<file path="config.mk">
export PLATFORM = ihp-sg13g2
export DESIGN_NAME = fetch_unit
export DESIGN_NICKNAME = d
export VERILOG_FILES = /design/src/rtl/fetch_unit.sv
export SDC_FILE = /design/constraint.sdc
export NUM_CORES = 1
export LEC_CHECK = 0
export ABC_AREA = 1
export BUFFER_PORTS_ARGS = -buffer_cell sg13g2_buf_1
export CORE_ASPECT_RATIO = 0.5
export CORE_MARGIN = 22
export CORE_UTILIZATION = 54
export DETAILED_ROUTE_END_ITERATION = 7
export GPL_TIMING_DRIVEN = 0
export PLACE_DENSITY = 0.86
export SKIP_CTS_REPAIR_TIMING = 1
export SYNTH_ARGS = -nofsm -noshare
export SYNTH_HDL_FRONTEND = slang
export SYNTH_SLANG_ARGS = --single-unit
</file>
<file path="constraint.sdc">
create_clock -name clk -period 2.6 [get_ports clk]
set_clock_uncertainty 0.2 [all_clocks]
set_input_delay 0.13 -clock clk [delete_from_list [all_inputs] [get_ports clk]]
set_output_delay 0.13 -clock clk [all_outputs]
set_load 0.1 [all_outputs]
</file>
<file path="src/rtl/fetch_unit.sv">
// Instruction fetch stage: holds the PC, fetches 16-bit words over req/ack and presents decoded fields.
// Optional illegal-opcode trap with HALT is enabled by defining FETCH_ILLEGAL_TRAP_EN.
module fetch_unit #(
    parameter int                ADDR_W   = 16,
    parameter logic [ADDR_W-1:0] RESET_PC = {ADDR_W{1'b0}}
) (
    input  logic              clk,
    input  logic              rst,
    output logic              imem_req,
    output logic [ADDR_W-1:0] imem_addr,
    input  logic              imem_ack,
    input  logic [15:0]       imem_rdata,
    input  logic              redirect,
    input  logic [ADDR_W-1:0] redirect_addr,
    output logic              instr_valid,
    input  logic              instr_ready,
    output logic [3:0]        opcode,
    output logic [3:0]        rd,
    output logic [3:0]        rs,
    output logic [3:0]        rt,
    output logic [7:0]        imm,
    output logic [ADDR_W-1:0] pc_out,
    output logic [ADDR_W-1:0] pc_link,
    output logic              illegal
);

    localparam logic [ADDR_W-1:0] PC_ONE = {{(ADDR_W-1){1'b0}}, 1'b1};

    typedef enum logic [1:0] {
        ST_REQ   = 2'd0,
        ST_VALID = 2'd1,
        ST_FLUSH = 2'd2
`ifdef FETCH_ILLEGAL_TRAP_EN
        , ST_HALT = 2'd3
`endif
    } state_t;

    state_t            state_r;
    logic [ADDR_W-1:0] pc_r;
    logic [ADDR_W-1:0] target_r;
    logic [15:0]       ir_r;
    logic [ADDR_W-1:0] pc_out_r;
    logic [ADDR_W-1:0] pc_link_r;
    logic              instr_valid_r;

`ifdef FETCH_ILLEGAL_TRAP_EN
    logic              illegal_r;

    function automatic logic is_illegal(input logic [3:0] op);
        return (op[3:1] == 3'b111);
    endfunction
`endif

    // Main fetch FSM with all presented outputs registered.
    always_ff @(posedge clk or negedge rst) begin
        if (!rst) begin
            state_r       <= ST_REQ;
            pc_r          <= RESET_PC;
            target_r      <= RESET_PC;
            ir_r          <= 16'h0000;
            pc_out_r      <= {ADDR_W{1'b0}};
            pc_link_r     <= PC_ONE;
            instr_valid_r <= 1'b0;
`ifdef FETCH_ILLEGAL_TRAP_EN
            illegal_r     <= 1'b0;
`endif
        end else begin
            case (state_r)
                ST_REQ: begin
                    if (redirect) begin
                        if (imem_ack) begin
                            pc_r <= redirect_addr;
                        end else begin
                            // Request still outstanding: keep address stable, drop its data later.
                            target_r <= redirect_addr;
                            state_r  <= ST_FLUSH;
                        end
                    end else if (imem_ack) begin
                        ir_r          <= imem_rdata;
                        pc_out_r      <= pc_r;
                        pc_link_r     <= pc_r + PC_ONE;
                        pc_r          <= pc_r + PC_ONE;
                        instr_valid_r <= 1'b1;
`ifdef FETCH_ILLEGAL_TRAP_EN
                        illegal_r     <= is_illegal(imem_rdata[15:12]);
`endif
                        state_r       <= ST_VALID;
                    end
                end
                ST_FLUSH: begin
                    if (imem_ack) begin
                        pc_r    <= redirect ? redirect_addr : target_r;
                        state_r <= ST_REQ;
                    end else if (redirect) begin
                        target_r <= redirect_addr;
                    end
                end
                ST_VALID: begin
                    if (redirect) begin
                        instr_valid_r <= 1'b0;
`ifdef FETCH_ILLEGAL_TRAP_EN
                        illegal_r     <= 1'b0;
`endif
                        pc_r          <= redirect_addr;
                        state_r       <= ST_REQ;
                    end else if (instr_ready) begin
                        instr_valid_r <= 1'b0;
`ifdef FETCH_ILLEGAL_TRAP_EN
                        state_r       <= illegal_r ? ST_HALT : ST_REQ;
`else
                        state_r       <= ST_REQ;
`endif
                    end
                end
`ifdef FETCH_ILLEGAL_TRAP_EN
                ST_HALT: begin
                    instr_valid_r <= 1'b0;
                end
`endif
                default: begin
                    instr_valid_r <= 1'b0;
                    state_r       <= ST_REQ;
                end
            endcase
        end
    end

    // Request is gated by reset so it drops immediately when reset asserts.
    always_comb begin
        imem_req = 1'b0;
        if (rst && ((state_r == ST_REQ) || (state_r == ST_FLUSH))) begin
            imem_req = 1'b1;
        end else begin
            imem_req = 1'b0;
        end
    end

    assign imem_addr   = pc_r;
    assign instr_valid = instr_valid_r;
    assign opcode      = ir_r[15:12];
    assign rd          = ir_r[11:8];
    assign rs          = ir_r[7:4];
    assign rt          = ir_r[3:0];
    assign imm         = ir_r[7:0];
    assign pc_out      = pc_out_r;
    assign pc_link     = pc_link_r;
`ifdef FETCH_ILLEGAL_TRAP_EN
    assign illegal     = illegal_r;
`else
    assign illegal     = 1'b0;
`endif

endmodule

</file>
<file path="ihp-sg13g2_excerpts/config.mk">
# From ihp-sg13g2/config.mk (excerpt)
# The design's config.mk overrides what is set with ?=.
export DONT_USE_CELLS += \
sg13g2_lgcp_1 \
sg13g2_sighold \
sg13g2_slgcp_1 \
sg13g2_dfrbp_2
export IO_PLACER_V ?= Metal2
export IO_PLACER_H ?= Metal3
export CORE_MARGIN ?= 17.5
export PLACE_DENSITY ?= 0.65
export MIN_ROUTING_LAYER    ?= Metal2
export MAX_ROUTING_LAYER    ?= Metal5
</file>
<file path="ihp-sg13g2_excerpts/tech.lef">
# From ihp-sg13g2/lef/sg13g2_tech.lef (excerpt)
LAYER Metal2
  TYPE ROUTING ;
  DIRECTION VERTICAL ;
  PITCH 0.48 ;
  WIDTH 0.20 ;
END Metal2
LAYER Metal3
  TYPE ROUTING ;
  DIRECTION HORIZONTAL ;
  PITCH 0.42 ;
  WIDTH 0.20 ;
END Metal3
LAYER Metal4
  TYPE ROUTING ;
  DIRECTION VERTICAL ;
  PITCH 0.48 ;
  WIDTH 0.20 ;
END Metal4
LAYER Metal5
  TYPE ROUTING ;
  DIRECTION HORIZONTAL ;
  PITCH 0.42 ;
  WIDTH 0.20 ;
END Metal5
# From ihp-sg13g2/lef/sg13g2_stdcell.lef (excerpt)
SITE CoreSite
  CLASS CORE ;
  SIZE 0.48 BY 3.78 ;
END CoreSite
</file>
<file path="ihp-sg13g2_excerpts/setRC.tcl">
# From ihp-sg13g2/setRC.tcl (excerpt)
# Resistance in kohm and capacitance in pF, per um of wire. Final timing uses extracted values instead.
set_layer_rc -layer Metal2 -resistance 2.53519E-03 -capacitance 1.69121E-04
set_layer_rc -layer Metal3 -resistance 1.54329E-03 -capacitance 1.82832E-04
set_layer_rc -layer Metal4 -resistance 6.31424E-04 -capacitance 1.66454E-04
set_layer_rc -layer Metal5 -resistance 6.84051E-04 -capacitance 8.57431E-05
set_wire_rc -signal -resistance 2.07259E-03 -capacitance 1.73072E-04
set_wire_rc -clock -resistance 2.48603E-03 -capacitance 1.44812E-04
</file>
<file path="ihp-sg13g2_excerpts/cells.lib">
/* An excerpt, not the whole library; the values are those that the flow read. It holds, for a
   selection of cell families, the type with the most total area after synthesis. Some cells of the
   worst setup path after layout are included. Delay tables are given for some arcs of that path,
   cut to the rows and columns near its slews and loads. Everything else is left out. */
/* ihp-sg13g2/lib/sg13g2_stdcell_typ_1p20V_25C.lib */
library (sg13g2_stdcell_typ_1p20V_25C) {
  delay_model : table_lookup;
  capacitive_load_unit (1,pf);
  leakage_power_unit : "1pW";
  time_unit : "1ns";
  voltage_unit : "1V";
  nom_temperature : 25;
  nom_voltage : 1.2;
  operating_conditions (sg13g2_stdcell_typ_1p20V_25C) {
    process : 1;
    temperature : 25;
    voltage : 1.2;
  }
  lu_table_template (TIMING_DELAY_7x7ds1) {
    variable_1 : input_net_transition;
    variable_2 : total_output_net_capacitance;
  }
  cell (sg13g2_a21oi_1) {
    area : 9.072;
    cell_leakage_power : 114.477;
    pin (Y) {
      direction : "output";
      function : "!((A1*A2)+B1)";
      max_capacitance : 0.3;
    }
    pin (A1) {
      direction : "input";
      capacitance : 0.00301392;
    }
    pin (A2) {
      direction : "input";
      capacitance : 0.00304949;
    }
    pin (B1) {
      direction : "input";
      capacitance : 0.00287829;
    }
  }
  cell (sg13g2_a21oi_2) {
    area : 14.5152;
    pin (Y) {
      direction : "output";
      function : "!((A1*A2)+B1)";
      max_capacitance : 0.6;
      timing () {
        related_pin : "A1";
        timing_sense : negative_unate;
        timing_type : combinational;
        cell_rise (TIMING_DELAY_7x7ds1) {
          index_1 ("0.0186, 0.0966");
          index_2 ("0.001, 0.0468");
          values ( \
            "0.0426892, 0.17852", \
            "0.0672979, 0.210893" \
          );
        }
      }
    }
    pin (A1) {
      direction : "input";
      capacitance : 0.00581304;
    }
    pin (A2) {
      direction : "input";
      capacitance : 0.00608028;
    }
    pin (B1) {
      direction : "input";
      capacitance : 0.00564011;
    }
  }
  cell (sg13g2_dfrbpq_1) {
    area : 48.9888;
    cell_leakage_power : 510.516;
    pin (Q) {
      direction : "output";
      function : "IQ";
      max_capacitance : 0.3;
      timing () {
        related_pin : "CLK";
        timing_sense : non_unate;
        timing_type : rising_edge;
        cell_rise (TIMING_DELAY_7x7ds1) {
          index_1 ("0.0186, 0.0966");
          index_2 ("0.039, 0.0648, 0.108");
          values ( \
            "0.264872, 0.336742, 0.456284", \
            "0.303134, 0.374646, 0.494267" \
          );
        }
      }
    }
    pin (CLK) {
      direction : "input";
      capacitance : 0.00276968;
    }
    pin (D) {
      direction : "input";
      capacitance : 0.00141962;
    }
    pin (RESET_B) {
      direction : "input";
      capacitance : 0.00508666;
    }
    ff (IQ,IQN) {
      clear : "RESET_B'";
      clocked_on : "CLK";
      next_state : "D";
    }
  }
  cell (sg13g2_mux2_1) {
    area : 18.144;
    cell_leakage_power : 246.339;
    pin (X) {
      direction : "output";
      function : "(!S*A0)+(S*A1)";
      max_capacitance : 0.3;
    }
    pin (A0) {
      direction : "input";
      capacitance : 0.00278055;
    }
    pin (A1) {
      direction : "input";
      capacitance : 0.00288461;
    }
    pin (S) {
      direction : "input";
      capacitance : 0.00505031;
    }
  }
  cell (sg13g2_nand2_2) {
    area : 10.8864;
    pin (Y) {
      direction : "output";
      function : "!(A*B)";
      max_capacitance : 0.6;
      timing () {
        related_pin : "A";
        timing_sense : negative_unate;
        timing_type : combinational;
        cell_fall (TIMING_DELAY_7x7ds1) {
          index_1 ("0.0186, 0.0966, 0.174");
          index_2 ("0.001, 0.0468");
          values ( \
            "0.027759, 0.128487", \
            "0.0486642, 0.169885", \
            "0.0604594, 0.205843" \
          );
        }
      }
    }
    pin (A) {
      direction : "input";
      capacitance : 0.00559162;
    }
    pin (B) {
      direction : "input";
      capacitance : 0.00571313;
    }
  }
  cell (sg13g2_nand4_1) {
    area : 10.8864;
    pin (Y) {
      direction : "output";
      function : "!(A*B*C*D)";
      max_capacitance : 0.3;
      timing () {
        related_pin : "A";
        timing_sense : negative_unate;
        timing_type : combinational;
        cell_fall (TIMING_DELAY_7x7ds1) {
          index_1 ("0.0186, 0.0966, 0.174, 0.3294, 0.6408");
          index_2 ("0.001, 0.0234, 0.039, 0.0648");
          values ( \
            "0.0571422, 0.23621, 0.358715, 0.560983", \
            "0.0832838, 0.269501, 0.392465, 0.595222", \
            "0.101703, 0.302745, 0.426483, 0.629321", \
            "0.128065, 0.362824, 0.492718, 0.69756", \
            "0.166688, 0.458366, 0.607765, 0.829731" \
          );
        }
      }
    }
    pin (A) {
      direction : "input";
      capacitance : 0.00287103;
    }
    pin (B) {
      direction : "input";
      capacitance : 0.00301034;
    }
    pin (C) {
      direction : "input";
      capacitance : 0.00302907;
    }
    pin (D) {
      direction : "input";
      capacitance : 0.00299934;
    }
  }
  cell (sg13g2_nor2_1) {
    area : 7.2576;
    cell_leakage_power : 82.9235;
    pin (Y) {
      direction : "output";
      function : "!(A+B)";
      max_capacitance : 0.3;
    }
    pin (A) {
      direction : "input";
      capacitance : 0.00304068;
    }
    pin (B) {
      direction : "input";
      capacitance : 0.00291906;
    }
  }
  cell (sg13g2_nor3_2) {
    area : 16.3296;
    pin (Y) {
      direction : "output";
      function : "!(A+B+C)";
      max_capacitance : 0.6;
      timing () {
        related_pin : "C";
        timing_sense : negative_unate;
        timing_type : combinational;
        cell_rise (TIMING_DELAY_7x7ds1) {
          index_1 ("0.0966, 0.174, 0.3294");
          index_2 ("0.001, 0.0468");
          values ( \
            "0.0695274, 0.282839", \
            "0.0837911, 0.313448", \
            "0.103388, 0.372808" \
          );
        }
      }
    }
    pin (A) {
      direction : "input";
      capacitance : 0.00575969;
    }
    pin (B) {
      direction : "input";
      capacitance : 0.0057518;
    }
    pin (C) {
      direction : "input";
      capacitance : 0.00557185;
    }
  }
  cell (sg13g2_o21ai_1) {
    area : 9.072;
    cell_leakage_power : 126.64;
    pin (Y) {
      direction : "output";
      function : "!((A1+A2)*B1)";
      max_capacitance : 0.3;
    }
    pin (A1) {
      direction : "input";
      capacitance : 0.00337155;
    }
    pin (A2) {
      direction : "input";
      capacitance : 0.0033406;
    }
    pin (B1) {
      direction : "input";
      capacitance : 0.00320963;
    }
  }
}
</file>
# Word-level counts from Yosys, hierarchy flattened
# Index checks and enable logic that the tools add are counted.
# classes
eq_ne	12
bitwise_logic	2
mux	24
n_reduce_logical	10
addsub	1
# ops
cell	count
16-bit 2-to-1 mux	9
16-bit case mux with 3 select lines	1
16-bit case mux with 2 select lines	1
16-bit by 1-bit adder with 16-bit output, second input constant	1
4-bit AND reduction	4
2-bit inequality test, second input constant	7
2-bit 2-to-1 mux	6
3-bit inequality test, second input constant	3
2-bit case mux with 3 select lines	1
1-bit 2-to-1 mux	5
1-bit case mux with 3 select lines	1
3-bit AND reduction	1
3-bit nonzero test	1
2-bit by 1-bit equality test with 1-bit output, second input constant	1
2-bit equality test, second input constant	1
2-bit logical NOT	1
1-bit NOT	2
2-bit nonzero test	1
1-bit logical AND	1
1-bit logical OR	1
# word_totals
regBits	83
out_inout_bits	75

# Longest topological paths before layout
# logic_depth
depth_word	4
ltp_mapped	13
mapped_depth_nobuf	13

# Least setup slack after synthesis
# Ideal clock, no wire load.
# synth_timing
kind	reg2reg
start	register pc_r[0], in the netlist imem_addr[0]
end	register pc_r[15], in the netlist imem_addr[15]
t_required_ps	2275
arrival_time_ps	1883
path_slack_ps	392
stages_incl_launch_ff	14
setup_time_ps	125
synth_period_minus_slack_ps	2208
n_path_buf	0
cell_sequence	dfrbpq_1 > nand2_2 > nor3_2 > nand4_1 > nor3_2 > nand4_1 > nor2_1 > nand3_1 > nand2_1 > nand2_2 > nand2_2 > nand2_2 > nand2_2 > a21oi_2
# synth_between
elab_chain_len	4
# synth_lines
item	line	text
start: declaration	39	logic [ADDR_W-1:0] pc_r;
start signal: assignment	72	pc_r <= redirect_addr;
start signal: assignment	82	pc_r <= pc_r + PC_ONE;
start signal: assignment	92	pc_r <= redirect ? redirect_addr : target_r;
16-bit by 1-bit adder with 16-bit output	82	
16-bit 2-to-1 mux	78	end else if (imem_ack) begin
16-bit 2-to-1 mux	70	if (redirect) begin
16-bit case mux with 3 select lines	68	case (state_r)
# No other way between the ends. The select of a mux whose other input is x is not followed.
# A chain may end at the register's enable or synchronous reset.

# Final worst setup path
# Same ends and word-level chain as after synthesis.

# The excerpt's cells in the synthesized netlist
# synth_cells_by_type
cell	count	area_um2
dfrbpq_1	83	4066.1
a21oi_1	67	607.8
nor2_1	50	362.9
o21ai_1	40	362.9
mux2_1	18	326.6
nand2_2	5	54.4
nor3_2	3	49.0
nand4_1	2	21.8
a21oi_2	1	14.5
other types (19)	171	1522.0
all cells	440	7388.0

# Worst setup path after layout, arc by arc
# Extracted parasitics: loads include the wires, and delays are computed at the effective capacitance, not at the whole load.
# layout_launch
kind	reg2reg
launch_clock_arrival_ns	0.2974
# layout_arcs
cell	pins	edge_in_out	input_wire_delay_ns	in_slew_ns	load_pF	arc_delay_ns
dfrbpq_1	CLK->Q	rise->rise	0.0000	0.0300	0.0397	0.2720
nand2_2	A->Y	rise->fall	0.0003	0.1658	0.0220	0.1246
nor3_2	C->Y	fall->rise	0.0002	0.0984	0.0222	0.1684
nand4_1	A->Y	rise->fall	0.0004	0.1739	0.0211	0.2821
nor3_2	C->Y	fall->rise	0.0004	0.2702	0.0183	0.1919
nand4_1	A->Y	rise->fall	0.0002	0.1746	0.0247	0.3132
nor3_2	C->Y	fall->rise	0.0002	0.3001	0.0177	0.1952
nand3_1	A->Y	rise->fall	0.0003	0.1755	0.0097	0.1507
nand2_2	B->Y	fall->rise	0.0001	0.1218	0.0213	0.0935
nand2_2	A->Y	rise->fall	0.0003	0.0714	0.0080	0.0595
nand2_2	A->Y	fall->rise	0.0001	0.0441	0.0069	0.0360
nand2_2	A->Y	rise->fall	0.0001	0.0386	0.0065	0.0458
a21oi_2	A1->Y	fall->rise	0.0000	0.0344	0.0025	0.0522
# layout_path_end
arrival_time_ns	2.2851
t_required_ns	2.5789
path_slack_ns	0.2937

==> out/summary.txt <==
Die area = 26500 µm²
Area share of the leading cell type in the synthesized netlist = 55.0%
Post-Syn Instances = 440
Filler cell count = 500
Worst min-delay path class = in2reg
Routed Wire Length = 19400 µm
Status = complete, but fails checks
CTS H-tree lvls = 4
TNS Setup = 0 ns
Vias in the first global route = 3869
Pre-antenna DRT Iters = 5
Mapped Area = 7390 µm²
Ranking of synthesized cells by area = dfrbpq_1 (55%), a21oi_1 (8.2%), nor2_1 (4.9%), o21ai_1 (4.9%), mux2_1 (4.4%)
Rows = 21
DRT iter0 DRCs = 306
Post-synthesis net count = 477
Yosys warns = 1
Maximum VDD drop = 6020 µV
Failing checks = max-fanout violations
CTS tree = done
RSZ-0062 raised after global routing = no
Top cells by count, synth = dfrbpq_1 (83), a21oi_1 (67), nor2_1 (50)
DP HPWL = 14300 µm
Pwr Density = 574 nW/µm²
Mapped Avg Cell Area = 16.8 µm²
Worst setup SP type = flop
Largest net degree at the start of global routing = 17
Post-synth top flop = dfrbpq_1
Number of diodes = 0
Avg Vias per Cell = 6.39
Reg clk slew, reported paths = 0.03 ns
Worst-Margin Slew = 0.451 ns
Synthesis-to-finish area growth = 33.3%
Core Box Area = 13100 µm²
Crit-path cells = nand2_2 > nor3_2 > nand4_1 > nor3_2 > nand4_1 > nor3_2 > nand3_1 > nand2_2 > nand2_2 > nand2_2 > nand2_2 > a21oi_2
WHS = 0.0273 ns
R2R depth = 12
Starting density of the core = 56.4%
Tapcells = 0
Crit. End Element = flop
Critical Path AT = 2.29 ns
Tot GR Track Use = 9.19%
Rel. slew slack = 82.0%
First-pass GRT wire length = 27200 µm
CTS max path bufs = 2
CP dominant cell by count = nand2_2
Routed len/inst = 29.8 µm
Sequential area share after synthesis = 55.0%
Critical Path RT = 2.58 ns
DIE WIDTH = 209 µm
Final min period = 2.31 ns
Worst-Skew Late Latency = 0.30 ns
Final GP Congestion = 0.569
Port buffer count = 109
Top-Level Pins = 112
GRT Residual Overflow = 0
CP peak stage delay = 0.31 ns
Sequential Area = 4070 µm²
Top-count cell post-synth = dfrbpq_1
Max_cap viols = 0
CP max stage cell = nand4_1
Post-detailed-route count of antenna-violating nets = 0
LEAKAGE = 296 nW
Clk Tree Root Cell = buf_8
Total Nets Final = 678
Final Max Slew Viols = 0
Post-synth cell types = 28
Max-fanout violation count = 1
Critical path class = reg2reg
CTS sink cnt = 83
Highest Clock Rate = 434 MHz
Yosys reg bits = 83
Die H = 127 µm
Routed vias = 4168
Residual DRC = 0
Initial antenna violation count = 0
Final setup viols = 0
Fraction of layout cells with a size suffix above 1 = 5.67%
Final hold vios = 0
Post-synth top area cell = dfrbpq_1
Cts bufs inserted = 17
CP Max Fanout = 6
Hold depth = 6
Multi-input gate area = 2780 µm²
Fin crit share = 88.7%
-- area by class of cell --
type | count | share of cell area [%]
timing repair buffer | 182 | 16.6
buffer | 34 | 3.32
sequential | 83 | 41.3
clock buffer | 17 | 7.61
tie | 1 | 0.0737
clock inverter | 13 | 0.719
inverter | 36 | 2.16
multi-input combinational | 286 | 28.2
-- worst max-delay path: cells and delay by family, from the launching register on --
kind / cells / cell delay (ns)
AOI/OAI and AO/OA: 1 / 0.05
DFF: 1 / 0.27
and+or+nand+nor: 11 / 1.66
-- report_power, final --
| group | total (mW) | internal [mW] | switching [mW] |
|---|---|---|---|
| clock network | 1.36 | 0.935 | 0.425 |
| logic | 1.96 | 0.364 | 1.59 |
| registers | 2.33 | 2.18 | 0.154 |
-- per-stage QoR --
step	utilization, %	cells	area (µm²)	worst slack [ns]	total power, mW
after floorplan	-	440	7390	0.392	3.84
after global placement	62.4	549	8180	-0.107	4.19
after detailed placement	64.5	587	8460	0.457	4.24
after CTS	70.8	617	9280	0.358	5.61
after global routing	75.1	652	9850	0.130	5.82
final	75.1	652	9850	0.294	5.65
-- state kept, by name (all words and copies together) (netlist names) --
name,cells
instr_valid,1
pc_link,16
imem_addr,16
target_r,16
state_r,2
ir_r,16
pc_out,16
-- cells in the final DEF, fill, tap and decap left out, types with 2 or more instances in the layout --
cell type / instances
a21oi_1: 67
a221oi_1: 12
a22oi_1: 7
and2_1: 9
buf_1: 175
buf_16: 16
buf_4: 2
buf_8: 5
dfrbpq_1: 83
dlygate4sd3_1: 35
inv_1: 46
inv_2: 2
mux2_1: 18
nand2_1: 42
nand2_2: 5
nand2b_1: 4
nand3_1: 4
nand4_1: 2
nor2_1: 50
nor2b_1: 6
nor3_1: 4
nor3_2: 3
o21ai_1: 40
xnor2_1: 9
-- logic make-up (layout without fill, tap and decap cells) --
kind of cell | after synthesis | after routing | share of synthesized area [%]
other cells | 1 | 1 | 0.0982
xor+xnor | 10 | 10 | 1.96
mux | 19 | 19 | 4.69
simple gates | 130 | 130 | 14.2
flops | 83 | 83 | 55.0
compound gates | 127 | 127 | 16.7
buf+inv | 70 | 282 | 7.29
-- path summary, 6_finish.rpt --
check	from	end	slack, ns
setup reg to reg	imem_addr[0]$_DFFE_PN0P_	imem_addr[15]$_DFFE_PN0P_	0.29
hold / removal	redirect	imem_addr[15]$_DFFE_PN0P_	0.03
hold reg to reg	pc_link[1]$_DFFE_PN0P_	pc_link[1]$_DFFE_PN0P_	0.10
min in group asynchronous	rst	imem_addr[5]$_DFFE_PN0P_	0.05
max in group asynchronous	rst	state_r[0]$_DFFE_PN0P_	1.61
setup / recovery	imem_addr[0]$_DFFE_PN0P_	imem_addr[15]$_DFFE_PN0P_	0.29
-- layer usage --
layer,routed length [µm],part of all wire [%],GRT usage [%]
Metal2,9730,50,23.0
Metal3,8220,42,14.6
Metal4,1370,7.1,0.397
Metal5,82,0.42,0
Note: power is estimated with default switching activity, not from simulation.
